`src/rtl/reg_serializer_pkg.sv`:
```
// Shared types and helpers for the register read-out serializer.
package reg_serializer_pkg;

  typedef enum logic [1:0] {
    ST_IDLE  = 2'd0,
    ST_SHIFT = 2'd1,
    ST_DONE  = 2'd2
  } state_t;

  // Counter width for values 0..n-1, never narrower than one bit.
  function automatic int unsigned clog2_min1(input int unsigned n);
    return (n <= 1) ? 1 : $clog2(n);
  endfunction

endpackage

```
`src/rtl/reg_serializer_bit_tick_gen.sv`:
```
// Bit-period divider: strobes in the first cycle of each serial bit and ticks in its last.
module bit_tick_gen
  import reg_serializer_pkg::*;
#(
  parameter int unsigned CLK_DIV = 4
) (
  input  logic i_clk,
  input  logic i_rst_n,
  input  logic i_clr,
  input  logic i_run,
  output logic o_strobe,
  output logic o_tick
);

  localparam int unsigned         DIV_W    = clog2_min1(CLK_DIV);
  localparam logic [DIV_W-1:0]    DIV_LAST = DIV_W'(CLK_DIV - 1);

  logic [DIV_W-1:0] r_div_cnt;
  logic             w_last;

  assign w_last   = (r_div_cnt == DIV_LAST);
  assign o_strobe = i_run && (r_div_cnt == '0);
  assign o_tick   = i_run && w_last;

  // With CLK_DIV=1 the last value is zero, so the counter never leaves 0.
  always_ff @(posedge i_clk or negedge i_rst_n) begin
    if (!i_rst_n) begin
      r_div_cnt <= '0;
    end else if (i_clr) begin
      r_div_cnt <= '0;
    end else if (i_run) begin
      r_div_cnt <= w_last ? '0 : r_div_cnt + DIV_W'(1);
    end
  end

endmodule

```
`src/rtl/reg_serializer.sv`:
```
// Loads a WIDTH-bit word over valid/ready and shifts it out one bit per CLK_DIV cycles.
module reg_serializer
  import reg_serializer_pkg::*;
#(
  parameter int unsigned WIDTH     = 16,
  parameter int unsigned CLK_DIV   = 4,
  parameter bit          MSB_FIRST = 1'b1
) (
  input  logic             CLK,
  input  logic             RST_N,
  input  logic [WIDTH-1:0] data_in,
  input  logic             load_valid,
  output logic             load_ready,
  output logic             ser_out,
  output logic             ser_en,
  output logic             bit_strobe,
  output logic             done
);

  localparam int unsigned      BIT_W    = clog2_min1(WIDTH);
  localparam logic [BIT_W-1:0] BIT_LAST = BIT_W'(WIDTH - 1);

  state_t           r_state;
  state_t           w_state_nxt;
  logic [WIDTH-1:0] r_shift;
  logic [BIT_W-1:0] r_bit_cnt;
  logic             w_shifting;
  logic             w_clr;
  logic             w_load;
  logic             w_strobe;
  logic             w_tick;

  assign w_shifting = (r_state == ST_SHIFT);
  assign w_clr      = !w_shifting;
  assign w_load     = (r_state == ST_IDLE) && load_valid;

  bit_tick_gen #(
    .CLK_DIV(CLK_DIV)
  ) u_tick (
    .i_clk   (CLK),
    .i_rst_n (RST_N),
    .i_clr   (w_clr),
    .i_run   (w_shifting),
    .o_strobe(w_strobe),
    .o_tick  (w_tick)
  );

  always_ff @(posedge CLK or negedge RST_N) begin
    if (!RST_N) begin
      r_state <= ST_IDLE;
    end else begin
      r_state <= w_state_nxt;
    end
  end

  // Outputs decode from state and counters only; load_valid steers next state alone.
  always_comb begin
    w_state_nxt = r_state;
    load_ready  = 1'b0;
    ser_en      = 1'b0;
    ser_out     = 1'b0;
    bit_strobe  = 1'b0;
    done        = 1'b0;
    case (r_state)
      ST_IDLE: begin
        load_ready = 1'b1;
        if (load_valid) begin
          w_state_nxt = ST_SHIFT;
        end
      end
      ST_SHIFT: begin
        ser_en     = 1'b1;
        ser_out    = MSB_FIRST ? r_shift[WIDTH-1] : r_shift[0];
        bit_strobe = w_strobe;
        if (w_tick && (r_bit_cnt == BIT_LAST)) begin
          w_state_nxt = ST_DONE;
        end
      end
      ST_DONE: begin
        done        = 1'b1;
        w_state_nxt = ST_IDLE;
      end
      default: begin
        w_state_nxt = ST_IDLE;
      end
    endcase
  end

  always_ff @(posedge CLK or negedge RST_N) begin
    if (!RST_N) begin
      r_shift   <= '0;
      r_bit_cnt <= '0;
    end else if (w_load) begin
      r_shift   <= data_in;
      r_bit_cnt <= '0;
    end else if (w_shifting && w_tick) begin
      r_shift <= MSB_FIRST ? {r_shift[WIDTH-2:0], 1'b0} : {1'b0, r_shift[WIDTH-1:1]};
      if (r_bit_cnt != BIT_LAST) begin
        r_bit_cnt <= r_bit_cnt + BIT_W'(1);
      end
    end
  end

endmodule

```
`config.mk`:
```
export PLATFORM = asap7
export DESIGN_NAME = reg_serializer
export DESIGN_NICKNAME = d
export VERILOG_FILES = /design/src/rtl/reg_serializer_pkg.sv /design/src/rtl/reg_serializer_bit_tick_gen.sv /design/src/rtl/reg_serializer.sv
export SDC_FILE = /design/constraint.sdc
export NUM_CORES = 1
export LEC_CHECK = 0
export ABC_AREA = 1
export BUFFER_PORTS_ARGS = -buffer_cell BUFx2_ASAP7_75t_R
export CAP_MARGIN = 20
export CORE_ASPECT_RATIO = 1.25
export CORE_MARGIN = 1
export CORE_UTILIZATION = 55
export CORNER = WC
export CTS_CLUSTER_DIAMETER = 5
export DETAILED_ROUTE_END_ITERATION = 7
export PLACE_DENSITY = 0.9
export SYNTH_ARGS = -nofsm -noshare
export SYNTH_HDL_FRONTEND = slang
export SYNTH_SLANG_ARGS = --single-unit
```
`constraint.sdc`:
```
# times in ps, capacitances in fF
create_clock -name CLK -period 540 [get_ports CLK]
set_input_delay 54 -clock CLK [delete_from_list [all_inputs] [get_ports CLK]]
set_output_delay 54 -clock CLK [all_outputs]
set_load 2 [all_outputs]
```
After elaboration in Yosys (flattened, before gate mapping):

Index checks and enable logic that the tools add are counted.

* register bits after elaboration: 24
* bits of input ports: 19
* output and inout port bits: 5
* word-level logic and storage cells: 39

* add/sub/neg operators: 2
* eq/ne operators: 7
* mux-type cells: 15
* reduce and logical (&&, ||, !) cells: 11

Operators with widths (number)
* two-way mux 16 bit: 2
* two-way mux 4 bit: 3
* two-way mux 2 bit: 4
* logical AND 1 bit: 5
* two-way mux 1 bit: 5
* adder 4 x 1 -> 4 bit (second input constant): 1
* == test 2 bit (second input constant): 2
* == test 4 bit (second input constant): 1
* zero test 2 bit: 2
* != test 2 bit (second input constant): 2
* != test 4 bit (second input constant): 1
* case mux 2 bit (2 select lines): 1
* AND reduction 2 bit: 2
* nonzero test 2 bit: 2
* adder 2 x 1 -> 2 bit (second input constant): 1
* == test 2 x 1 -> 1 bit (second input constant): 1

Depth between registers and ports, before layout:

Gate-level depths: netlist of the first run.

* word-level depth: 5
* mapped depth: 6
* mapped depth without buffers: 6

Cells and area by module:

Synthesis of the first run repeated with hierarchy kept, for this count alone.

* cells, all modules: 163
* area total of the unflattened synthesis: 21.826 um^2

By module, submodules not included
* reg_serializer: times used 1, cells each 148, area an instance 19.975 um^2, seq. area each 8.340 um^2
* bit_tick_gen: times used 1, cells each 15, area an instance 1.852 um^2, seq. area each 0.758 um^2

Least setup slack after synthesis of the first run:

OpenSTA, ideal clock, no wires.

* kind: flip-flop to flip-flop
* start: reg r_state[0]
* end: reg r_shift[10]
* setup time: 38.5 ps
* data arrival time: 319.5 ps
* required time: 501.5 ps
* path slack: 182.1 ps
* stages on the path, launching flop included: 6
* path buffers: 2
* period minus slack after synthesis: 357.9 ps
* path through: DFFASRHQNx1 NAND3x1 BUFx6f OAI21x1 BUFx6f OAI21x1

* longest elaborated chain between the ends: 4
* elaborated cells on any way between the ends: 7
* classes of those cells: eq/ne (1); mux (1); reduce/logical (5)

RTL lines
* start, declared: RTL line reg_serializer.sv:23 `state_t r_state;`
* start signal, assigned: RTL line reg_serializer.sv:52 `r_state <= w_state_nxt;`
* == test 2 x 1 -> 1 bit: RTL line reg_serializer.sv:33 `assign w_shifting = (r_state == ST_SHIFT);`
* logical AND 1 bit: RTL line reg_serializer_bit_tick_gen.sv:23 `assign o_tick = i_run && w_last;`
* logical AND 1 bit: RTL line reg_serializer.sv:96 `end else if (w_shifting && w_tick) begin`
* nonzero test 2 bit (no line)
* end signal, assigned: RTL line reg_serializer.sv:94 `r_shift <= data_in;`
* end signal, assigned: RTL line reg_serializer.sv:97 `r_shift <= MSB_FIRST ? {r_shift[WIDTH-2:0], 1'b0} : {1'b0, r_shift[WIDTH-1:1]};`
* end, declared: RTL line reg_serializer.sv:25 `logic [WIDTH-1:0] r_shift;`

Several ways; a longest one is shown, not always the timed one.
A chain may end at the register's enable or synchronous reset.

Final worst setup path of the first run:

* start: reg r_state[1]
* end: reg r_shift[8]

Same word-level chain as after synthesis.

==> results.py, run 1 <==
metrics = {
    "sta": {
        "grt_setup_unrepaired": "false",
        "fmax_mhz": 2270,
        "min_period_ps": 441,
        "finalSetupViolCount": 0,
        "finalCritPeriodShare_pct": 81.7,
        "hold_viol_final": 0,
        "slew_violations": 0,
        "relSlewSlack_pct": 50.2,
        "worstMarginPinSlew_ps": 159,
        "skew_ps": 8.80,
        "fin_setup_tns_ps": 0,
        "fin_ws_ps": 98.6,
    },
    "yosys": {
        "synth_cell_types": 19,
        "syn_avg_cell_area_um2": 0.153,
        "ys_seq_elements": 24,
        "synth_comb_area_leader": "compound AO/OA/AOI/OAI gates",
        "ys_seq_area_share_pct": 46.9,
        "synth-xor-area-share_pct": 1.65,
        "synth_fa_ha_area_share_pct": 0,
        "postSynthCellCount": 127,
        "synthesis.area_um2": 19.4,
        "yosysWarningCount": 1,
        "synthSimpleGateAreaFrac_pct": 13.9,
        "synth-compound-area-share_pct": 27.8,
    },
    "clock_tree": {
        "cts_tree": "built",
        "numCtsBuffers": 3,
        "root_buffer": "BUFx2",
        "cts_resized": 0,
        "cts.sinks": 24,
        "cts_setup_buffers": 0,
        "htreeDepth": 1,
        "cts_hold_buf": 17,
        "clock_latency_ps": 75,
        "cts_buffer_depth": 2,
        "cts.clk_slew.worst_paths_ps": 66,
    },
    "place": {
        "gp_congestion": 0.485,
        "hpwl_um": 250,
        "dp_worst_setup_slack_ps": 109,
        "io_buffers": 23,
    },
    "power": {
        "ir_drop_uv": 3740,
        "total_power_w": 0.000199,
        "p_leak_nw": 202,
        "powerDensity_nw_per_um2": 8120,
    },
    "global_route": {
        "grtUsageTotal_pct": 7.10,
        "grt_overflow_total": 0,
        "grt_max_degree": 25,
        "grt_pass1_wl_um": 581,
        "grt_pass1_vias": 1381,
    },
    "layout": {
        "drive_above_1_share_pct": 27.6,
        "num_antenna_cells": 0,
        "area_growth_pct": 26.6,
        "nFillCells": 155,
        "fin_nets": 212,
    },
    "route": {
        "dr_wl_m3_um": 189,
        "drt_pass1_iterations": 2,
        "drtIter0Drc": 15,
        "route.detailed.drc": 0,
        "vias_per_cell": 5.55,
        "wl_m2_um": 99,
        "dr_total_vias": 1331,
        "drt_wl_total_um": 329,
        "routed-wl-m4_um": 25,
        "wl_per_cell_um": 1.37,
        "ant_nets": 0,
    },
    "worst_setup_path": {
        "crit_top_cell": "BUFx2",
        "max_stage_delay_ps": 132,
        "crit_path_start_kind": "flop",
        "crit_type": "reg -> reg",
        "cp.arrival_ps": 487,
        "crit_slowest_cell": "DFFASRHQNx1",
        "cp_cell_sequence": "NAND3x1 > BUFx2 > INVx1 > BUFx2 > AOI22x1 > OAI21x1",
        "worst-path-max-fanout": 16,
        "cp-end-kind": "flop",
        "worstPathRequired_ps": 586,
    },
    "floorplan": {
        "die_y_um": 8.64,
        "die-area_um2": 63.1,
        "start_util_pct": 57.1,
        "die_w_um": 7.31,
        "ioPinCount": 24,
        "fp-row-count": 24,
        "core_area_um2": 33.9,
    },
    "run": {
        "maxCapViolCount": 0,
    },
    "worst_hold_path": {
        "min_path_type": "in -> async",
    },
    "status": {
        "status": "completed",
    },
}
==> synth_stat cells <==
| library cell | number | area [µm²] |
|---|---|---|
| INVx3 | 1 | 0.0729 |
| OAI22x1 | 3 | 0.437 |
| NOR3x1 | 1 | 0.160 |
| AND3x1 | 1 | 0.0875 |
| OAI21x1 | 19 | 2.22 |
| DFFASRHQNx1 | 24 | 9.10 |
| NAND2x2 | 1 | 0.146 |
| NAND2x1 | 10 | 0.875 |
| TIEHIx1 | 1 | 0.0437 |
| NOR2x1 | 10 | 0.875 |
| INVx1 | 25 | 1.09 |
| NOR2x2 | 1 | 0.146 |
| AOI21x1 | 6 | 0.700 |
| BUFx3 | 1 | 0.0875 |
| AOI22x1 | 14 | 2.04 |
| XOR2x2 | 2 | 0.321 |
| BUFx6f | 4 | 0.583 |
| AND2x2 | 1 | 0.0875 |
| NAND3x1 | 2 | 0.321 |
==> worst paths after layout <==
| check | startpoint | end | slack (ps) | cells past startpoint |
|---|---|---|---|---|
| setup / recovery | r_state[1] | r_shift[8] | 99 | 6 |
| hold / removal | RST_N | r_shift[12] | 15 | 2 |
| setup reg to reg | r_state[1] | r_shift[8] | 99 | 6 |
| hold reg to reg | r_shift[11] | r_shift[11] | 80 | 1 |
| max in group asynchronous | RST_N | r_state[1] | 481 | 2 |
| min in group CLK | load_valid | r_state[0] | 18 | 4 |
==> power breakdown <==
part	switching (W)	total [W]	internal (W)
registers	0.0000164	0.0000836	0.0000671
logic	0.0000604	0.0000980	0.0000375
clock network	0.0000125	0.0000177	0.00000517
==> cell usage in the layout, fill, tap and decap left out, drive strengths merged <==
master / n
AND2: 1
AND3: 1
AOI21: 6
AOI22: 14
BUF: 46
DFFASRHQN: 24
INV: 27
NAND2: 11
NAND3: 2
NOR2: 11
NOR3: 1
OAI21: 19
OAI22: 3
TIEHI: 24
XOR2: 2
==> through the flow <==
stage | std cells | util, % | hold slack (ps) | instance area, µm²
2_1_floorplan | 150 | - | 25.8 | 20.4
3_3_place_gp | 219 | 67.8 | 81.9 | 23.0
3_5_place_dp | 219 | 67.8 | 82.6 | 23.0
4_1_cts | 240 | 72.3 | 15.1 | 24.6
5_1_grt | 240 | 72.3 | 15.1 | 24.6
6_report | 240 | 72.3 | 14.8 | 24.6
==> cell type report <==
class	count	area (µm²)	area share, %
Sequential cell	24	9.10	37.1
Tie cell	24	1.05	4.28
Timing Repair Buffer	43	3.13	12.8
Clock buffer	3	0.219	0.891
Clock inverter	1	0.0729	0.297
Tap cell	48	1.40	5.70
Inverter	26	1.17	4.75
Multi-Input combinational cell	71	8.41	34.3
==> sequential cells by signal (all words and copies together), names as in the netlist <==
name and cells:
u_tick.r_div_cnt 2, r_state 2, r_shift 16, r_bit_cnt 4
==> critical path, delay by kind of cell (launching register included) <==
kind	cells	cell delay [ps]
flops	1	132
simple gates	1	33
buf+inv	3	177
compound gates	2	67
==> per-layer routing <==
layer  GRT usage [%]  up-vias  share of wire [%]
M7                 0        -                  0
M1                 -      517                  -
M5              2.74        0                4.6
M3              15.7       64                 57
M4              2.06       17                7.6
M2              13.7      733                 30
M6                 0        0                  0
==> kinds of logic (layout without fill, tap and decap cells) <==
logic type / count (synthesis) / count (layout)
flip-flops: 24 / 24
XOR/XNOR: 2 / 2
buffers and inverters: 31 / 73
other: 1 / 24
AND/OR/NAND/NOR: 27 / 27
AO/OA/AOI/OAI: 42 / 42
No activity file was read; power rests on OpenSTA's default activity.
==> run 2, diff against run 1 <==
--- a/config.mk
+++ b/config.mk
@@ -5,16 +5,16 @@
 export SDC_FILE = /design/constraint.sdc
 export NUM_CORES = 1
 export LEC_CHECK = 0
-export ABC_AREA = 1
+export ABC_AREA = 0
 export BUFFER_PORTS_ARGS = -buffer_cell BUFx2_ASAP7_75t_R
 export CAP_MARGIN = 20
 export CORE_ASPECT_RATIO = 1.25
 export CORE_MARGIN = 1
-export CORE_UTILIZATION = 55
+export CORE_UTILIZATION = 50
 export CORNER = WC
 export CTS_CLUSTER_DIAMETER = 5
 export DETAILED_ROUTE_END_ITERATION = 7
-export PLACE_DENSITY = 0.9
+export PLACE_DENSITY = 0.87
 export SYNTH_ARGS = -nofsm -noshare
 export SYNTH_HDL_FRONTEND = slang
 export SYNTH_SLANG_ARGS = --single-unit
==> constraint.sdc (replaced) <==
# times in ps, capacitances in fF
create_clock -name CLK -period 361 [get_ports CLK]
set_input_delay 36.1 -clock CLK [delete_from_list [all_inputs] [get_ports CLK]]
set_output_delay 36.1 -clock CLK [all_outputs]
set_load 2 [all_outputs]
==> run 2 against run 1 <==
Clock skew decreased by 0.49 ps. The flow now finishes with violations (setup timing). Global-route usage decreased by 0.33 points. Register-to-register slack got worse by 100 ps. Critical endpoint is now bit_strobe.
==> results.py, run 2 <==
metrics = {
    "yosys": {
        "synth.most_common_cell": "DFFASRHQNx1",
        "synth_commonest_cells": "DFFASRHQNx1 (24), INVx1 (18), AND3x1 (16), AO221x2 (6), AOI21x1 (5)",
        "yosys.area.top_type_share_pct": 51.5,
        "yosysWarningCount": 1,
        "ys_seq_area_share_pct": 51.5,
        "ys_seq_elements": 24,
        "synthArstFlopShare_pct": 100,
        "postSynthCellCount": 112,
        "ys.flop_type": "DFFASRHQNx1",
        "syn_avg_cell_area_um2": 0.158,
        "netlist.top_cell.by_area": "DFFASRHQNx1",
        "synth_cell_types": 25,
        "synthesis.area_um2": 17.7,
        "synth_area_leaders": "DFFASRHQNx1 (52%), AND3x1 (7.9%), AO221x2 (5.5%)",
    },
    "route": {
        "routed-wl-m4_um": 38,
        "vias_per_cell": 5.57,
        "drtIter0Drc": 45,
        "dr_total_vias": 1315,
        "drt_wl_total_um": 338,
        "ant_nets": 0,
        "wl_m2_um": 113,
        "route.detailed.drc": 0,
        "dr_wl_m3_um": 172,
        "drt_pass1_iterations": 4,
        "wl_per_cell_um": 1.43,
    },
    "layout": {
        "largest_registers": "r_shift x16, r_bit_cnt x4",
        "nFillCells": 150,
        "largest_reg_flops": 16,
        "mostFrequentLayoutCells": "BUFx2 (51), DFFASRHQNx1 (24), TIEHIx1 (24)",
        "fin_nets": 208,
        "num_antenna_cells": 0,
        "final_common_cell": "BUFx2",
        "multi_input_area_um2": 6.95,
        "seqCellArea_um2": 9.10,
        "drive_above_1_share_pct": 42.6,
        "regMostFlops": "r_shift",
        "post-route-util_pct": 71.3,
        "area_growth_pct": 37.0,
    },
    "worst_hold_path": {
        "min_to": "r_shift[14]",
        "min_path_cells": 4,
        "min_path_type": "in -> reg",
        "hold_start": "data_in[14]",
    },
    "clock_tree": {
        "cts_tree": "built",
        "root_buffer": "BUFx2",
        "numCtsBuffers": 3,
        "clock_latency_ps": 75,
        "htreeDepth": 1,
        "cts.sinks": 24,
        "cts_buffer_depth": 2,
        "cts.clk_slew.worst_paths_ps": 67,
    },
    "worst_setup_path": {
        "worstRegToRegCells": 4,
        "worstPathRequired_ps": 325,
        "r2r_slack_ps": -6,
        "r2r_end": "r_shift[11]",
        "worst-path-max-fanout": 3,
        "cp.arrival_ps": 333,
        "crit_type": "reg -> out",
        "cp-end-kind": "output port",
        "r2r-start": "r_state[0]",
        "crit_path_start_kind": "flop",
    },
    "power": {
        "swShare_pct": 35.8,
        "internal-power_w": 0.000191,
        "ir_drop_uv": 4880,
        "p_leak_nw": 240,
        "power_frac_seq_pct": 36.9,
        "combPwrFrac_pct": 54.1,
        "powerDensity_nw_per_um2": 12300,
        "clock_power_share_pct": 9.0,
        "p_switching_w": 0.000107,
    },
    "global_route": {
        "grt_overflow_total": 0,
        "grt_pass1_wl_um": 544,
        "grtUsageTotal_pct": 6.76,
        "grt_max_degree": 25,
        "grt_pass1_vias": 1301,
    },
    "sta": {
        "finalCritPeriodShare_pct": 102,
        "finalSetupViolCount": 9,
        "grt_setup_unrepaired": "true",
        "slew_violations": 0,
        "fin_ws_ps": -7.88,
        "hold_viol_final": 0,
        "skew_ps": 8.31,
        "min_period_ps": 369,
        "relSlewSlack_pct": 51.2,
        "worstMarginPinSlew_ps": 156,
        "fmax_mhz": 2710,
    },
    "floorplan": {
        "start_util_pct": 52.0,
        "fp-row-count": 24,
        "core_area_um2": 33.9,
        "die-area_um2": 63.2,
        "ioPinCount": 24,
        "die_w_um": 7.32,
        "die_y_um": 8.64,
    },
    "place": {
        "hpwl_um": 244,
        "gp_congestion": 0.510,
        "dp_worst_setup_slack_ps": 18.5,
        "io_buffers": 23,
    },
    "run": {
        "maxCapViolCount": 0,
    },
    "status": {
        "violations": "setup timing",
        "status": "finished, violations left",
    },
}
==> run 2: changes by cell type in the layout (fill, tap and decap cells not counted), sizes merged, moves of 4 or more <==
cell and change:
AND2 +5, AND3 +15, AO221 +10, AO32 +4
AOI22 -14, BUF +13, INV -7, NAND2 -9
NOR2 -7, OAI21 -18, OR4 +4
==> run 2: repair_timing <==
item                       4_1_cts  5_1_grt
setup endpoints to repair        3       16
pin swaps                        2        4
setup buffers                    6        1
hold buffers                    16        1
gates resized for setup          6        2
hold endpoints to repair        37        1
==> run 2: stage by stage <==
| stage | power [W] | area [µm²] | cells | TNS (ps) | hold slack (ps) |
|---|---|---|---|---|---|
| finish | 0.000298 | 24.2 | 236 | -38.1 | 3.44 |
| global route | 0.000308 | 24.2 | 236 | -168 | 0.134 |
| CTS | 0.000296 | 24.0 | 234 | -5.48 | 3.28 |
| detailed placement | 0.000256 | 21.9 | 208 | 0 | 71.4 |
| global placement | 0.000252 | 21.9 | 208 | 0 | 70.3 |
| floorplan | 0.000230 | 18.7 | 135 | 0 | 7.85 |
==> run 2: cell type report <==
type,count,area share [%]
tie cells,24,4.34
clock buffers,3,0.904
well taps,48,5.79
clock inverters,1,0.301
multi-input cells,61,28.8
inverters,19,3.74
repair buffers,56,18.6
flip-flops and latches,24,37.6
==> run 2: cells by family (layout without fill, tap and decap cells) <==
kind of cell	after synthesis	after routing	synth area share, %
AND/OR/NAND/NOR	33	33	18.0
flip-flops	24	24	51.5
other	1	24	0.248
XOR/XNOR	1	1	0.908
AO/OA/AOI/OAI	27	27	20.5
buffers and inverters	26	79	8.84
==> run 2: how the worst max path moves through the flow <==
stage | from | end | slack, ps
6_report | r_state[0] | bit_strobe | -8
5_1_grt | r_state[0] | bit_strobe | -20
4_1_cts | r_state[0] | bit_strobe | -3
3_5_place_dp | r_state[0] | r_bit_cnt[2] | 19
3_3_place_gp | r_state[1] | r_shift[11] | 25
2_1_floorplan | r_state[0] | r_shift[9] | 5
==> run 2: metal layers <==
layer	GRT usage [%]	share of wire, %
M5	2.94	4.1
M3	13.3	51
M4	2.95	11
M7	0	0
M6	0	0
M2	14.0	33
==> run 2: worst max-delay path, cell delays in order, from the launching register on <==
cell and delay, ps:
DFFASRHQNx1 107, BUFx3 42, INVx4 13, AND3x1 39
AND2x2 33, BUFx6f 24
==> run 2: power groups by stage <==
| stage | registers, W | clock network (W) | logic, W |
|---|---|---|---|
| floorplan | 0.000115 | 0 | 0.000115 |
| global placement | 0.000112 | 0 | 0.000140 |
| detailed placement | 0.000113 | 0 | 0.000143 |
| CTS | 0.000110 | 0.0000271 | 0.000159 |
| global route | 0.000111 | 0.0000285 | 0.000168 |
| finish | 0.000110 | 0.0000268 | 0.000161 |
==> run 3, diff against run 2 <==
--- a/config.mk
+++ b/config.mk
@@ -15,6 +15,7 @@
 export CTS_CLUSTER_DIAMETER = 5
 export DETAILED_ROUTE_END_ITERATION = 7
 export PLACE_DENSITY = 0.87
+export SKIP_CTS_REPAIR_TIMING = 1
 export SYNTH_ARGS = -nofsm -noshare
 export SYNTH_HDL_FRONTEND = slang
 export SYNTH_SLANG_ARGS = --single-unit
==> run 3 against run 2 <==
The flow still finishes with violations (setup timing). Count of clock-buffer cells in the layout unchanged. Hold slack improved by 1.7 ps. Wire length decreased by 1.5%. Critical path depth unchanged. Cell area decreased by 0.48%. Global-route usage decreased by 0.36 points. First-iteration DRC count decreased by 31%. Core utilization decreased by 0.34 points. Clock skew decreased by 0.49 ps. Combinational power decreased by 4%. Final cell count unchanged. Sequential power about the same. Largest cell class unchanged. Highest routed layer unchanged.
==> results.py, run 3 (same netlist as run 2, synthesis figures left out) <==
metrics = {
    "layout": {
        "mostFrequentLayoutCells": "BUFx2 (51), DFFASRHQNx1 (24), TIEHIx1 (24)",
        "nFillCells": 156,
        "fin_area_um2": 24.1,
        "fin_nets": 208,
        "area_growth_pct": 36.3,
        "num_antenna_cells": 0,
        "fin_cells": 236,
        "drive_above_1_share_pct": 42.6,
        "final_common_cell": "BUFx2",
        "largest_registers": "r_shift x16, r_bit_cnt x4",
        "regMostFlops": "r_shift",
        "largest_reg_flops": 16,
    },
    "sta": {
        "relSlewSlack_pct": 70.6,
        "finalSetupViolCount": 5,
        "fmax_mhz": 2600,
        "slew_violations": 0,
        "finalCritPeriodShare_pct": 107,
        "worstMarginPinSlew_ps": 94.0,
        "fin_ws_ps": -23.9,
        "skew_ps": 7.82,
        "hold_viol_final": 0,
        "min_period_ps": 385,
        "fin_setup_tns_ps": -70.4,
        "grt_setup_unrepaired": "true",
    },
    "clock_tree": {
        "cts.sinks": 24,
        "cts_buffer_depth": 2,
        "numCtsBuffers": 3,
        "cts.clk_slew.worst_paths_ps": 65,
        "root_buffer": "BUFx2",
        "clock_latency_ps": 74,
        "htreeDepth": 1,
        "cts_tree": "built",
    },
    "floorplan": {
        "die_y_um": 8.64,
        "die-area_um2": 63.2,
        "fp-row-count": 24,
        "die_w_um": 7.32,
        "core_area_um2": 33.9,
        "ioPinCount": 24,
        "start_util_pct": 52.0,
    },
    "worst_setup_path": {
        "crit_path_start_kind": "flop",
        "cp.arrival_ps": 349,
        "cp-end-kind": "output port",
        "worst-path-max-fanout": 4,
        "crit_type": "reg -> out",
        "worstPathRequired_ps": 325,
    },
    "power": {
        "p_leak_nw": 234,
        "powerDensity_nw_per_um2": 12200,
        "ir_drop_uv": 4870,
        "total_power_w": 0.000293,
    },
    "worst_hold_path": {
        "min_path_type": "in -> reg",
    },
    "global_route": {
        "grt_max_degree": 25,
        "grt_pass1_vias": 1203,
        "grt_pass1_wl_um": 513,
        "grtUsageTotal_pct": 6.40,
        "grt_overflow_total": 0,
    },
    "run": {
        "maxCapViolCount": 0,
    },
    "route": {
        "route.detailed.drc": 0,
        "drtIter0Drc": 31,
        "drt_pass1_iterations": 4,
        "wl_per_cell_um": 1.41,
        "drt_wl_total_um": 333,
        "vias_per_cell": 5.58,
        "ant_nets": 0,
        "dr_total_vias": 1317,
    },
    "status": {
        "status": "finished, violations left",
        "violations": "setup timing",
    },
    "place": {
        "post_dp_cell_area_um2": 21.9,
        "place_inst": 208,
        "io_buffers": 23,
        "hpwl_um": 244,
        "gp_congestion": 0.510,
    },
}
## run 3: per-stage QoR
| step | worst slack (ps) | util [%] | hold slack, ps |
|---|---|---|---|
| finish | -23.9 | 70.9 | 5.10 |
| global route | -36.1 | 70.9 | 0.134 |
| CTS | -49.1 | 65.2 | -24.9 |
| detailed placement | 18.5 | 64.4 | 71.4 |
| global placement | 25.5 | 64.4 | 70.3 |
| floorplan | 5.06 | - | 7.85 |
## run 3: layer usage
layer  wire length [µm]  vias up  global-route usage, %
M4                   34       13                   2.67
M6                    0        0                      0
M7                    0        -                      0
M3                  170       80                   12.5
M1                    -      523                      -
M5                   11        0                   2.48
M2                  116      701                   13.7
## run 3: worst max-delay path, cell delays in order (launching register included)
cell and delay (ps):
DFFASRHQNx1 118, BUFx3 46, INVx4 14, AND3x1 40, AND2x2 33, BUFx6f 24
## run 3: worst paths after layout
check | from | cells past startpoint | end | slack [ps]
min in group asynchronous | RST_N | 4 | r_shift[1] | 23
setup / recovery | r_state[0] | 5 | bit_strobe | -24
setup reg to reg | r_state[1] | 6 | r_shift[15] | -8
max in group asynchronous | RST_N | 5 | r_shift[0] | 229
hold reg to reg | r_shift[10] | 1 | r_shift[10] | 83
hold / removal | data_in[14] | 4 | r_shift[14] | 5
## run 3: final cells by class
class	instances	area, µm²	share of cell area [%]
clock buffers	3	0.219	0.909
tie cells	24	1.05	4.36
clock inverters	1	0.0729	0.303
well taps	48	1.40	5.81
multi-input cells	61	6.95	28.9
repair buffers	56	4.37	18.2
inverters	19	0.904	3.76
flip-flops and latches	24	9.10	37.8
## run 3: power breakdown
| part | switching, W | internal (W) | total, W |
|---|---|---|---|
| Clock | 0.0000187 | 0.00000774 | 0.0000264 |
| Sequential | 0.0000156 | 0.0000955 | 0.000111 |
| Combinational | 0.0000712 | 0.0000840 | 0.000155 |
| Total | 0.000105 | 0.000187 | 0.000293 |
